`src/rtl/lcd_scan_ctrl.sv`:
```
// lcd_scan_ctrl: drives an HD44780-style character LCD in 8-bit write-only
// mode. After a power-up wait it runs the init sequence once (0x38, 0x0C,
// 0x06, 0x01). It then refreshes the 2x16 display forever from an external
// formatter. The formatter is addressed by 'index' and answers on 'char_in'
// one cycle later.
//
// Ports
//   clk        system clock, rising edge
//   rst        asynchronous active-low reset
//   char_in    character for the position on 'index' (registered source)
//   index      requested character position 0..31 (16..31 = line 2)
//   lcd_e      LCD enable strobe
//   lcd_rs     0 = command, 1 = data
//   lcd_rw     always 0
//   lcd_data   LCD data bus
//   init_done  high once the init sequence has finished
//   frame_done one-cycle pulse when index wraps from 31 back to 0
//   state_dbg  current FSM state, for observation only
//
// Every byte write has the same shape:
//   - 1 SETUP cycle with lcd_e=0.
//   - E_CYC cycles with lcd_e=1.
//   - HOLD cycles with lcd_e=0. HOLD is CLR_CYC after the clear command
//     (command 0x01), and CMD_CYC after every other byte.
// lcd_rs and lcd_data are loaded on the edge that enters SETUP. They are not
// touched again until the write ends.
module lcd_scan_ctrl #(
    parameter int unsigned PWRUP_CYC = 750000,
    parameter int unsigned E_CYC     = 25,
    parameter int unsigned CMD_CYC   = 2500,
    parameter int unsigned CLR_CYC   = 100000
) (
    input  logic       clk,
    input  logic       rst,
    input  logic [7:0] char_in,
    output logic [4:0] index,
    output logic       lcd_e,
    output logic       lcd_rs,
    output logic       lcd_rw,
    output logic [7:0] lcd_data,
    output logic       init_done,
    output logic       frame_done,
    output logic [2:0] state_dbg
);

    typedef enum logic [2:0] {
        S_PWRUP     = 3'd0,
        S_INIT      = 3'd1,
        S_ADDR      = 3'd2,
        S_CHAR_PREP = 3'd3,
        S_CHAR_WR   = 3'd4
    } state_t;

    typedef enum logic [1:0] {
        W_SETUP = 2'd0,
        W_E     = 2'd1,
        W_HOLD  = 2'd2
    } wph_t;

    localparam logic [23:0] PWRUP_M1 = 24'(PWRUP_CYC - 1);
    localparam logic [23:0] E_M1     = 24'(E_CYC - 1);
    localparam logic [23:0] CMD_M1   = 24'(CMD_CYC - 1);
    localparam logic [23:0] CLR_M1   = 24'(CLR_CYC - 1);

    state_t      state_q, state_d;
    wph_t        wph_q, wph_d;
    logic [23:0] cnt_q, cnt_d;
    logic [1:0]  step_q, step_d;
    logic [4:0]  index_q, index_d;
    logic        lcd_e_q, lcd_e_d;
    logic        lcd_rs_q, lcd_rs_d;
    logic [7:0]  lcd_data_q, lcd_data_d;
    logic        init_done_q, init_done_d;
    logic        frame_done_q, frame_done_d;

    logic [23:0] hold_m1;
    logic        in_write;
    logic        wr_done;

    function automatic logic [7:0] init_cmd(input logic [1:0] step);
        case (step)
            2'd0:    init_cmd = 8'h38;
            2'd1:    init_cmd = 8'h0C;
            2'd2:    init_cmd = 8'h06;
            default: init_cmd = 8'h01;
        endcase
    endfunction

    // The long hold applies only to the clear command. A data byte 0x01
    // (rs=1) still uses the normal hold.
    assign hold_m1  = (lcd_data_q == 8'h01 && !lcd_rs_q) ? CLR_M1 : CMD_M1;
    assign in_write = (state_q == S_INIT) || (state_q == S_ADDR) || (state_q == S_CHAR_WR);
    assign wr_done  = in_write && (wph_q == W_HOLD) && (cnt_q == hold_m1);

    always_comb begin
        state_d      = state_q;
        wph_d        = wph_q;
        cnt_d        = cnt_q;
        step_d       = step_q;
        index_d      = index_q;
        lcd_e_d      = lcd_e_q;
        lcd_rs_d     = lcd_rs_q;
        lcd_data_d   = lcd_data_q;
        init_done_d  = init_done_q;
        frame_done_d = 1'b0;

        // Shared byte-write sequencer. The state case below decides what
        // comes next when the write finishes.
        if (in_write) begin
            case (wph_q)
                W_SETUP: begin
                    lcd_e_d = 1'b1;
                    wph_d   = W_E;
                    cnt_d   = '0;
                end
                W_E: begin
                    if (cnt_q == E_M1) begin
                        lcd_e_d = 1'b0;
                        wph_d   = W_HOLD;
                        cnt_d   = '0;
                    end else begin
                        cnt_d = cnt_q + 24'd1;
                    end
                end
                W_HOLD: begin
                    if (cnt_q == hold_m1) begin
                        wph_d = W_SETUP;
                        cnt_d = '0;
                    end else begin
                        cnt_d = cnt_q + 24'd1;
                    end
                end
                default: begin
                    wph_d = W_SETUP;
                    cnt_d = '0;
                end
            endcase
        end

        case (state_q)
            S_PWRUP: begin
                if (cnt_q == PWRUP_M1) begin
                    state_d    = S_INIT;
                    cnt_d      = '0;
                    wph_d      = W_SETUP;
                    step_d     = 2'd0;
                    lcd_rs_d   = 1'b0;
                    lcd_data_d = init_cmd(2'd0);
                end else begin
                    cnt_d = cnt_q + 24'd1;
                end
            end
            S_INIT: begin
                if (wr_done) begin
                    if (step_q == 2'd3) begin
                        init_done_d = 1'b1;
                        state_d     = S_ADDR;
                        lcd_data_d  = 8'h80;
                    end else begin
                        step_d     = step_q + 2'd1;
                        lcd_data_d = init_cmd(step_q + 2'd1);
                    end
                end
            end
            S_ADDR: begin
                if (wr_done) begin
                    state_d = S_CHAR_PREP;
                end
            end
            S_CHAR_PREP: begin
                // Two cycles give the formatter time to answer for the
                // current index. The answer is captured as the write begins.
                if (cnt_q == 24'd1) begin
                    state_d    = S_CHAR_WR;
                    cnt_d      = '0;
                    wph_d      = W_SETUP;
                    lcd_rs_d   = 1'b1;
                    lcd_data_d = char_in;
                end else begin
                    cnt_d = cnt_q + 24'd1;
                end
            end
            S_CHAR_WR: begin
                if (wr_done) begin
                    index_d = index_q + 5'd1;
                    if (index_q == 5'd31) begin
                        frame_done_d = 1'b1;
                    end
                    if (index_d == 5'd0 || index_d == 5'd16) begin
                        state_d    = S_ADDR;
                        lcd_rs_d   = 1'b0;
                        lcd_data_d = (index_d == 5'd0) ? 8'h80 : 8'hC0;
                    end else begin
                        state_d = S_CHAR_PREP;
                    end
                end
            end
            default: begin
                state_d = S_PWRUP;
                cnt_d   = '0;
            end
        endcase
    end

    always_ff @(posedge clk or negedge rst) begin
        if (!rst) begin
            state_q      <= S_PWRUP;
            wph_q        <= W_SETUP;
            cnt_q        <= '0;
            step_q       <= '0;
            index_q      <= '0;
            lcd_e_q      <= 1'b0;
            lcd_rs_q     <= 1'b0;
            lcd_data_q   <= '0;
            init_done_q  <= 1'b0;
            frame_done_q <= 1'b0;
        end else begin
            state_q      <= state_d;
            wph_q        <= wph_d;
            cnt_q        <= cnt_d;
            step_q       <= step_d;
            index_q      <= index_d;
            lcd_e_q      <= lcd_e_d;
            lcd_rs_q     <= lcd_rs_d;
            lcd_data_q   <= lcd_data_d;
            init_done_q  <= init_done_d;
            frame_done_q <= frame_done_d;
        end
    end

    assign index      = index_q;
    assign lcd_e      = lcd_e_q;
    assign lcd_rs     = lcd_rs_q;
    assign lcd_rw     = 1'b0;
    assign lcd_data   = lcd_data_q;
    assign init_done  = init_done_q;
    assign frame_done = frame_done_q;
    assign state_dbg  = state_q;

endmodule

```
`config.mk`:
```
export PLATFORM = ihp-sg13g2
export DESIGN_NAME = lcd_scan_ctrl
export DESIGN_NICKNAME = d
export VERILOG_FILES = /design/src/rtl/lcd_scan_ctrl.sv
export SDC_FILE = /design/constraint.sdc
export NUM_CORES = 1
export LEC_CHECK = 0
export BUFFER_PORTS_ARGS = -buffer_cell sg13g2_buf_2
export CAP_MARGIN = 20
export CORE_ASPECT_RATIO = 1.75
export CORE_UTILIZATION = 41
export DETAILED_ROUTE_END_ITERATION = 16
export SLEW_MARGIN = 5
export SYNTH_ARGS = -nofsm -noshare
export SYNTH_HDL_FRONTEND = slang
export SYNTH_SLANG_ARGS = --single-unit
```
`constraint.sdc`:
```
create_clock -name clk -period 1.7 [get_ports clk]
set_clock_uncertainty 0.15 [all_clocks]
set_input_delay 0.51 -clock clk [delete_from_list [all_inputs] [get_ports clk]]
set_output_delay 0.51 -clock clk [all_outputs]
set_load 0.03 [all_outputs]
```
==> results of run 1 <==
[path summary, 6_finish.rpt]
check	from	end
max	cnt_q[22]	lcd_data[5]
min	init_done	init_done
max reg2reg	cnt_q[22]	lcd_data[5]
min reg2reg	init_done	init_done
max in group asynchronous	rst	cnt_q[23]
min in group asynchronous	rst	step_q[0]
[cells in the mapped netlist (2+ instances only)]
library cell / n
a221oi_1: 5
nand3_1: 12
buf_8: 3
inv_1: 15
or3_1: 2
xnor2_1: 13
and2_1: 14
a21oi_1: 17
buf_2: 3
xor2_1: 16
nor2_1: 47
nor4_2: 5
nand2b_1: 6
a21o_1: 3
nor3_1: 8
buf_1: 3
a22oi_1: 6
o21ai_1: 20
nand2_1: 27
nor2_2: 2
or2_1: 3
dfrbpq_1: 48
nand4_1: 17
mux2_1: 6
and4_1: 4
[through the flow]
| stage | worst slack (ns) | cell area [sq um] | hold WS [ns] | total power, mW | TNS [ns] |
|---|---|---|---|---|---|
| after floorplan | 0.0855 | 5120 | 0.129 | 1.52 | 0 |
| after global placement | 0.0913 | 5510 | 0.126 | 1.55 | 0 |
| after detailed placement | 0.0514 | 5510 | 0.133 | 1.55 | 0 |
| after CTS | 0.0354 | 5720 | 0.142 | 2.21 | 0 |
| after global routing | -0.0168 | 5800 | 0.161 | 2.25 | -0.0823 |
| final | 0.0659 | 5800 | 0.134 | 2.19 | 0 |
[power by group through the flow]
stage / logic [mW] / registers (mW) / clock network, mW
floorplan: 0.00176 / 1.52 / 0
global placement: 0.0292 / 1.52 / 0
detailed placement: 0.0296 / 1.52 / 0
CTS: 0.0297 / 1.51 / 0.671
global route: 0.0319 / 1.51 / 0.711
finish: 0.0292 / 1.51 / 0.653
[flip-flops by register name, indices dropped and copies added, names as in the netlist]
signal / cells
init_done: 1
index: 5
lcd_rs: 1
step_q: 2
frame_done: 1
lcd_data: 8
state_dbg: 3
lcd_e: 1
wph_q: 2
cnt_q: 24
[worst max-delay path, cell delays in order (launching register included)]
cell and delay [ns]:
dfrbpq_2 0.19, nor4_2 0.19, and4_2 0.25, nand4_1 0.15
o21ai_1 0.15, and3_1 0.17, buf_8 0.10, mux2_1 0.16
[routing by layer]
layer	part of all wire (%)	GRT usage, %
Metal5	0	0
Metal4	7.1	0
Metal3	34	8.38
Metal2	59	21.0
[final cells by class]
class | count | area [sq um]
Clock buffer | 9 | 212
Tie cell | 1 | 7.26
Timing Repair Buffer | 65 | 582
Inverter | 16 | 99.8
Fill cell | 740 | 6270
Multi-Input combinational cell | 245 | 2530
Sequential cell | 48 | 2360
[logic make-up (layout without fill, tap and decap cells)]
logic type	Yosys count	after routing
AND/OR/NAND/NOR	158	158
AO/OA/AOI/OAI	51	51
flip-flops	48	48
XOR/XNOR	29	29
buffers and inverters	26	90
multiplexers	7	7
other	1	1
[repair_timing]
item,CTS,global route
setup buffers,0,6
hold endpoints to repair,0,0
setup endpoints to repair,0,30
gates resized for setup,0,9
==> reports/results.ini, run 1 <==
[pwr]
combPwrFrac_pct=1.3
p_clk_share_pct=29.8
switchingPower_mw=0.283
internal_power_mw=1.91
vdd_drop_max_mv=4.58
switching_share_pct=12.9
pwr-share-seq_pct=68.9
leakage_nw=414
power_density_mw_per_mm2=378

[floorplanning]
num_rows=38
die-area_sq_mm=0.0218
ios=31
core_region_area_sq_mm=0.0121
tapCellCount=0
start_util_pct=42.5
die_w_um=119
die_y_um=183

[synth]
synthDominantCellAreaShare_pct=45.9
syn_area_per_cell_sq_um=16.0
synth_flop_cell=dfrbpq_1
synthMuxAreaShare_pct=2.52
yosys.area_share.simple_pct=28.7
synthesis.nets=330
syn_inst=320
synth_compound_area_share_pct=9.99
synthTopCellsByArea=dfrbpq_1, nor2_1, xor2_1
netlist-cell-type-count=40
synth_comb_area_leader=simple AND/OR/NAND/NOR gates
synth_warnings=1
netlist_area_sq_mm=0.00512
ys_ff_latch=48
synth-seq-area-share_pct=45.9
synthXorXnorAreaFrac_pct=8.22
yosysTopAreaCell=dfrbpq_1

[worst_hold_path]
min_path_cells=1
min_path_type=reg -> reg

[placed_design]
routabilityCongestion=0.520
io_buffers=29
hpwl_mm=8.41
place_inst=369

[clock_network]
clock_path_buffers=2
clock_sinks=48
cts.hold.buffers_added=0
root_buffer=buf_8
cts_tree=built
clk_pin_slew_ns=0.03
insertion_delay_ns=0.17
cts_made_buffers=9
htreeDepth=3

[job]
cap_violations=0

[route]
wl_metal4_um=735
vias=2523
wire_per_inst_um=27.0
drt-initial-drc-count=160
wl_metal2_mm=6.09
drcViolationCount=0
vias_per_cell=6.57
drtPass1Iterations=4
ant_nets=0
routed_wl_mm=10.4
route.metal3.wl_mm=3.53

[grt]
antenna_found_initial=0
grt_max_degree=9
grt.overflow.total=0
grt_pass1_vias=2440
grtUsageTotal_pct=6.99
grt_pass1_wl_mm=16.7

[setup_path]
startpoint_type=flop
critPathKind=reg -> reg
r2r_slack_ns=0.07
crit_fanout=8
required_ns=1.60
cp-end-kind=flop
critPathArrivalTime_ns=1.54
reg2regPathDepth=7

[timing]
slew_viol_final=0
hold_violations=0
period_share_pct=96.1
setup_viol=0
tightest_slew_ns=0.310
period_minus_slack_ns=1.63
drv_fanout=0
slew_headroom_pct=87.6
fmax_ghz=0.612

[layout]
antenna-diode-count=0
final_common_cell=nor2_1
drive_above_1_share_pct=18.2
most-common-layout-cells=nor2_1, dfrbpq_1, buf_2
final_util_pct=48.0
final_cells=384
nets=396
syn_to_final_growth_pct=13.2

[outcome]
status=finished clean

Power figures use the tool's default switching activity.
==> inputs of run 2 (changes only) <==
--- a/config.mk
+++ b/config.mk
@@ -12,2 +12,3 @@
 export DETAILED_ROUTE_END_ITERATION = 16
+export PLACE_DENSITY_LB_ADDON = 0.3
 export SLEW_MARGIN = 5
--- a/constraint.sdc
+++ b/constraint.sdc
@@ -4,2 +4,2 @@
 set_output_delay 0.51 -clock clk [all_outputs]
-set_load 0.03 [all_outputs]
+set_load 0.01 [all_outputs]
==> reports/results.ini, run 2 (synthesized netlist as in run 1, its figures left out) <==
[pwr]
combPwrFrac_pct=1.3  ; about the same
vdd_drop_max_mv=4.81  ; was 4.58 mV
switchingPower_mw=0.288  ; was 0.283 mW
switching_share_pct=13.1  ; was 12.9%
pwr-share-seq_pct=68.7  ; was 68.9%
internal_power_mw=1.91  ; about the same
p_clk_share_pct=30.0  ; was 29.8%
leakage_nw=410  ; was 414 nW
finalPower_mw=2.20  ; was 2.19 mW
power_density_mw_per_mm2=369  ; was 378 mW/mm^2

[route]
drt-initial-drc-count=237  ; was 160
ant_nets=0  ; unchanged
wl_metal4_um=519  ; was 735 um
drcViolationCount=0  ; unchanged
vias_per_cell=6.46  ; was 6.57
wl_metal2_mm=6.27  ; was 6.09 mm
routed_wl_mm=10.3  ; was 10.4 mm
vias=2597  ; was 2,523
wire_per_inst_um=25.7  ; was 27.0 um
drtPass1Iterations=4  ; unchanged
route.metal3.wl_mm=3.55  ; was 3.53 mm

[placed_design]
routabilityCongestion=0.512  ; was 0.520
io_buffers=29  ; unchanged
hpwl_mm=8.35  ; was 8.41 mm
pre_cts_ws_ns=0.0160  ; was 0.0514 ns

[layout]
largest_register_ffs=24  ; unchanged
syn_to_final_growth_pct=16.1  ; was 13.2%
top_register=cnt_q  ; unchanged
nets=414  ; was 396
antenna-diode-count=0  ; unchanged
drive_above_1_share_pct=19.2  ; was 18.2%
most-common-layout-cells=nor2_1, dfrbpq_1, buf_1  ; was nor2_1, dfrbpq_1, buf_2
final_common_cell=nor2_1  ; unchanged

[worst_hold_path]
holdCritStartpoint=index[3]  ; was init_done
min_path_cells=1  ; unchanged
min_to=index[3]  ; was init_done
min_path_type=reg -> reg  ; unchanged

[clock_network]
root_buffer=buf_8  ; unchanged
cts_made_buffers=9  ; unchanged
insertion_delay_ns=0.17  ; about the same
clock_sinks=48  ; unchanged
clock_path_buffers=2  ; unchanged
cts.hold.buffers_added=0  ; unchanged
htreeDepth=3  ; unchanged
cts_tree=built  ; unchanged
clk_pin_slew_ns=0.03  ; about the same

[grt]
grt.overflow.total=0  ; unchanged
antenna_found_initial=0  ; unchanged
grtUsageTotal_pct=6.85  ; was 6.99%
grt_max_degree=9  ; unchanged
grt_pass1_vias=2437  ; was 2,440
grt_pass1_wl_mm=16.3  ; was 16.7 mm

[setup_path]
startpoint_type=flop  ; unchanged
reg2regPathDepth=6  ; was 7
crit_fanout=6  ; was 8
reg2reg_to=lcd_data[6]  ; was lcd_data[5]
r2r_start=cnt_q[20]  ; was cnt_q[22]
required_ns=1.60  ; about the same
crit_slowest_cell=and4_2  ; unchanged
critPathArrivalTime_ns=1.52  ; was 1.54 ns
path_cells=nor4_2, and4_2, nand4_1, o21ai_1, and3_2, mux2_1  ; was nor4_2, and4_2, nand4_1, o21ai_1, and3_1, buf_8, mux2_1
max_stage_delay_ns=0.25  ; about the same
r2r_slack_ns=0.08  ; was 0.07 ns
cp-end-kind=flop  ; unchanged
critPathKind=reg -> reg  ; unchanged

[timing]
fmax_ghz=0.617  ; was 0.612 GHz
slew_headroom_pct=89.3  ; was 87.6%
drv_fanout=0  ; unchanged
holdWs_ns=0.147  ; was 0.134 ns
period_minus_slack_ns=1.62  ; was 1.63 ns
tightest_slew_ns=0.268  ; was 0.310 ns
slew_viol_final=0  ; unchanged
finalWorstSetupSlack_ns=0.0806  ; was 0.0659 ns
setup_viol=0  ; unchanged
period_share_pct=95.3  ; was 96.1%
hold_violations=0  ; unchanged

[floorplanning]
start_util_pct=42.5  ; unchanged
die_w_um=119  ; unchanged
num_rows=38  ; unchanged
ios=31  ; unchanged
tapCellCount=0  ; unchanged
die_y_um=183  ; unchanged
die-area_sq_mm=0.0218  ; unchanged
core_region_area_sq_mm=0.0121  ; unchanged

[job]
cap_violations=0  ; unchanged

[outcome]
status=finished clean  ; unchanged

## run 2: area by class of cell
class,count,area (sq um)
fill,718,6120
inverter,16,99.8
multi-input combinational,245,2560
sequential,48,2360
timing repair buffer,83,711
tie,1,7.26
clock buffer,9,212
## run 2: layer usage
metal	global-route usage, %	vias to the layer above	share of wire [%]
Metal5	0	-	0
Metal3	8.05	95	34
Metal1	-	1317	-
Metal4	0.0847	0	5.0
Metal2	20.7	1185	61
## run 2: power by group through the flow
stage | clock network, mW | logic (mW) | registers [mW]
after floorplan | 0 | 0.000902 | 1.52
after global placement | 0 | 0.0270 | 1.52
after detailed placement | 0 | 0.0275 | 1.52
after CTS | 0.671 | 0.0279 | 1.51
after global routing | 0.708 | 0.0304 | 1.51
final | 0.659 | 0.0276 | 1.51
## run 2: worst max-delay path by stage
stage                          from     endpoint  slack, ns  cells after the start
after global routing      cnt_q[15]    cnt_q[11]      -0.01                      8
after detailed placement  cnt_q[22]  lcd_data[0]       0.02                      7
final                     cnt_q[20]  lcd_data[6]       0.08                      6
after global placement    cnt_q[15]     cnt_q[6]       0.04                      8
after floorplan           cnt_q[21]  lcd_data[6]       0.14                      9
after CTS                 cnt_q[15]     cnt_q[2]       0.01                      8
## run 2: what timing repair did
action,in CTS,in global routing
setup endpoints to repair,0,29
resized for setup,0,15
setup buffers,0,10
## run 2: worst max-delay path: cells and delay by family, from the launching register on
kind            cells  cell delay (ns)
simple gates        4             0.82
mux                 1             0.19
compound gates      1             0.16
flops               1             0.18
## run 2: stage by stage
stage                     area, sq um  std cells  util, %  TNS (ns)
after floorplan                  5120        320        -         0
after detailed placement         5590        383     46.3         0
after global placement           5590        383     46.3         0
after global routing             5950        402     49.3   -0.0428
final                            5950        402     49.3         0
after CTS                        5800        392     48.1         0
==> inputs of run 3 (changes only) <==
- ABC_AREA: default -> 1
==> reports/results.ini, run 3 <==
[synth]
synthesis.nets=329  ; was 330
ys_ff_latch=48  ; unchanged
synth_commonest_cells=nor2_1, dfrbpq_1, inv_1  ; was dfrbpq_1, nor2_1, nand2_1
yosysTopAreaCell=dfrbpq_1  ; unchanged
syn_area_per_cell_sq_um=14.4  ; was 16.0 sq um
yosysMostFrequentCell=nor2_1  ; was dfrbpq_1
synth_flop_cell=dfrbpq_1  ; unchanged
netlist-cell-type-count=28  ; was 40
netlist_area_sq_mm=0.00458  ; was 0.00512 sq mm
synthTopCellsByArea=dfrbpq_1, nor2_1, nand2_1  ; was dfrbpq_1, nor2_1, xor2_1
syn_inst=319  ; was 320
synth_warnings=1  ; unchanged
synthDominantCellAreaShare_pct=51.3  ; was 45.9%
synth-seq-area-share_pct=51.3  ; was 45.9%

[layout]
final_common_cell=buf_1  ; was nor2_1
fill_cells=628  ; was 718
final_util_pct=56.9  ; was 49.3%
design_area_sq_mm=0.00617  ; was 0.00595 sq mm
syn_to_final_growth_pct=34.5  ; was 16.1%
top_register=cnt_q  ; unchanged
nets=471  ; was 414
most-common-layout-cells=buf_1, buf_2, nor2_1  ; was nor2_1, dfrbpq_1, buf_1
drive_above_1_share_pct=28.8  ; was 19.2%
seqCellArea_sq_mm=0.00237  ; was 0.00236 sq mm
largest_register_ffs=24  ; unchanged
antenna-diode-count=0  ; unchanged
multi_input_area_sq_mm=0.00216  ; was 0.00256 sq mm
final_cells=465  ; was 402

[timing]
tightest_slew_ns=0.211  ; was 0.268 ns
period_minus_slack_ns=1.85  ; was 1.62 ns
finalWorstSetupSlack_ns=-0.149  ; was 0.0806 ns
slew_viol_final=0  ; unchanged
finalSetupTns_ns=-0.487  ; was 0 ns
drv_fanout=0  ; unchanged
rsz0062_at_grt=true
slew_headroom_pct=91.6  ; was 89.3%
period_share_pct=109  ; was 95.3%
setup_viol=6  ; was 0
fmax_ghz=0.541  ; was 0.617 GHz
hold_violations=0  ; unchanged

[route]
route.metal3.wl_mm=3.20  ; was 3.55 mm
wire_per_inst_um=21.5  ; was 25.7 um
routed_wl_mm=10.0  ; was 10.3 mm
drtPass1Iterations=4  ; unchanged
wl_metal2_mm=6.01  ; was 6.27 mm
drcViolationCount=0  ; unchanged
drt-initial-drc-count=165  ; was 237
wl_metal4_um=790  ; was 519 um
ant_nets=0  ; unchanged
vias=2625  ; was 2,597
vias_per_cell=5.65  ; was 6.46

[setup_path]
startpoint=cnt_q[1]  ; was cnt_q[20]
critPathArrivalTime_ns=1.79  ; was 1.52 ns
crit_fanout=3  ; was 6
cp-end-kind=flop  ; unchanged
critPathKind=reg -> reg  ; unchanged
required_ns=1.64  ; was 1.60 ns
startpoint_type=flop  ; unchanged
r2r_start=cnt_q[1]  ; was cnt_q[20]

[grt]
antenna_found_initial=0  ; unchanged
grt_pass1_vias=2522  ; was 2,437
grt_max_degree=9  ; unchanged
grt.overflow.total=0  ; unchanged
grtUsageTotal_pct=7.06  ; was 6.85%
grt_pass1_wl_mm=15.8  ; was 16.3 mm

[pwr]
switchingPower_mw=0.256  ; was 0.288 mW
power_density_mw_per_mm2=322  ; was 369 mW/mm^2
internal_power_mw=1.73  ; was 1.91 mW
p_clk_share_pct=23.8  ; was 30.0%
pwr-share-seq_pct=74.9  ; was 68.7%
combPwrFrac_pct=1.3  ; about the same
switching_share_pct=12.9  ; was 13.1%
leakage_nw=321  ; was 410 nW
vdd_drop_max_mv=2.25  ; was 4.81 mV
finalPower_mw=1.99  ; was 2.20 mW

[clock_network]
cts_made_buffers=9  ; unchanged
insertion_delay_ns=0.23  ; was 0.17 ns
cts_tree=built  ; unchanged
htreeDepth=3  ; unchanged
clock_path_buffers=2  ; unchanged
root_buffer=buf_4  ; was buf_8
clock_sinks=48  ; unchanged
clk_pin_slew_ns=0.05  ; was 0.03 ns
cts.hold.buffers_added=0  ; unchanged

[worst_hold_path]
holdCritStartpoint=init_done  ; was index[3]
min_path_type=reg -> reg  ; unchanged

[placed_design]
place_inst=422  ; was 383
io_buffers=29  ; unchanged
routabilityCongestion=0.451  ; was 0.512
hpwl_mm=7.74  ; was 8.35 mm
place_area_sq_mm=0.00543  ; was 0.00559 sq mm

[floorplanning]
start_util_pct=42.3  ; was 42.5%
ios=31  ; unchanged
die-area_sq_mm=0.0201  ; was 0.0218 sq mm
core_region_area_sq_mm=0.0108  ; was 0.0121 sq mm
num_rows=36  ; was 38
die_w_um=115  ; was 119 um
tapCellCount=0  ; unchanged
die_y_um=175  ; was 183 um

[job]
cap_violations=0  ; unchanged

[outcome]
status=finished with violations  ; was finished clean
violations=negative setup slack

## run 3: cell types whose count changed after synthesis, moves of 6 or more
cell,change
inv_1,+32
nor3_1,+23
nand2_1,+17
xor2_1,-16
and2_1,-12
nor2_1,+9
xnor2_1,-9
nand4_1,-7
nor4_1,+7
mux2_1,-6
## run 3: critical path, stage by stage (launching register included)
cell and delay [ns]:
dfrbpq_2 0.20, nand2_2 0.07, nor2b_2 0.07, nand4_1 0.10, buf_2 0.11, nor3_2 0.11, nand4_1 0.18, nor3_2 0.14
nand4_1 0.17, buf_1 0.12, buf_8 0.09, nor2_2 0.07, nor2_1 0.04, nor3_1 0.10
## run 3: routing by layer
layer	share of wire, %	track usage, %
Metal2	60	20.9
Metal3	32	8.35
Metal4	7.9	0.0901
Metal5	0.22	0
## run 3: logic make-up after synthesis
kind of cell | count (synthesis) | share of synthesized area (%)
compound gates | 39 | 8.19
buf+inv | 50 | 6.25
simple gates | 177 | 32.8
xor+xnor | 4 | 1.27
other cells | 1 | 0.158
flops | 48 | 51.3
## run 3: cell type report
| cell class | count | area share [%] |
|---|---|---|
| sequential | 48 | 38.5 |
| multi-input combinational | 220 | 35.1 |
| timing repair buffer | 134 | 18.9 |
| inverter | 47 | 4.56 |
| clock buffer | 15 | 2.82 |
| tie | 1 | 0.118 |
## run 3: power by group through the flow
stage | combinational (mW) | clock [mW] | sequential, mW
2_1_floorplan | 0.000895 | 0 | 1.51
3_3_place_gp | 0.0264 | 0 | 1.51
3_5_place_dp | 0.0265 | 0 | 1.51
4_1_cts | 0.0266 | 0.488 | 1.49
5_1_grt | 0.0293 | 0.528 | 1.48
6_report | 0.0262 | 0.474 | 1.49
## run 3: final timing paths
kind,end,slack [ns],cells after the start
setup reg to reg,cnt_q[20],-0.15,13
hold reg to reg,init_done,0.14,1
setup / recovery,cnt_q[20],-0.15,13
hold / removal,init_done,0.14,1
max in group asynchronous,index[1],0.68,3
min in group asynchronous,cnt_q[12],0.35,1
## run 3: what timing repair did
action / CTS / global route
setup endpoints to repair: 19 / 41
setup buffers: 25 / 17
pin swaps: 13 / 27
gates resized for setup: 23 / 56
## run 3: metrics by stage
step	setup WS, ns	hold slack [ns]
after global placement	-0.0198	0.130
after CTS	-0.0530	0.147
final	-0.149	0.142
after detailed placement	-0.125	0.133
after global routing	-0.291	0.155
after floorplan	-0.0829	0.103
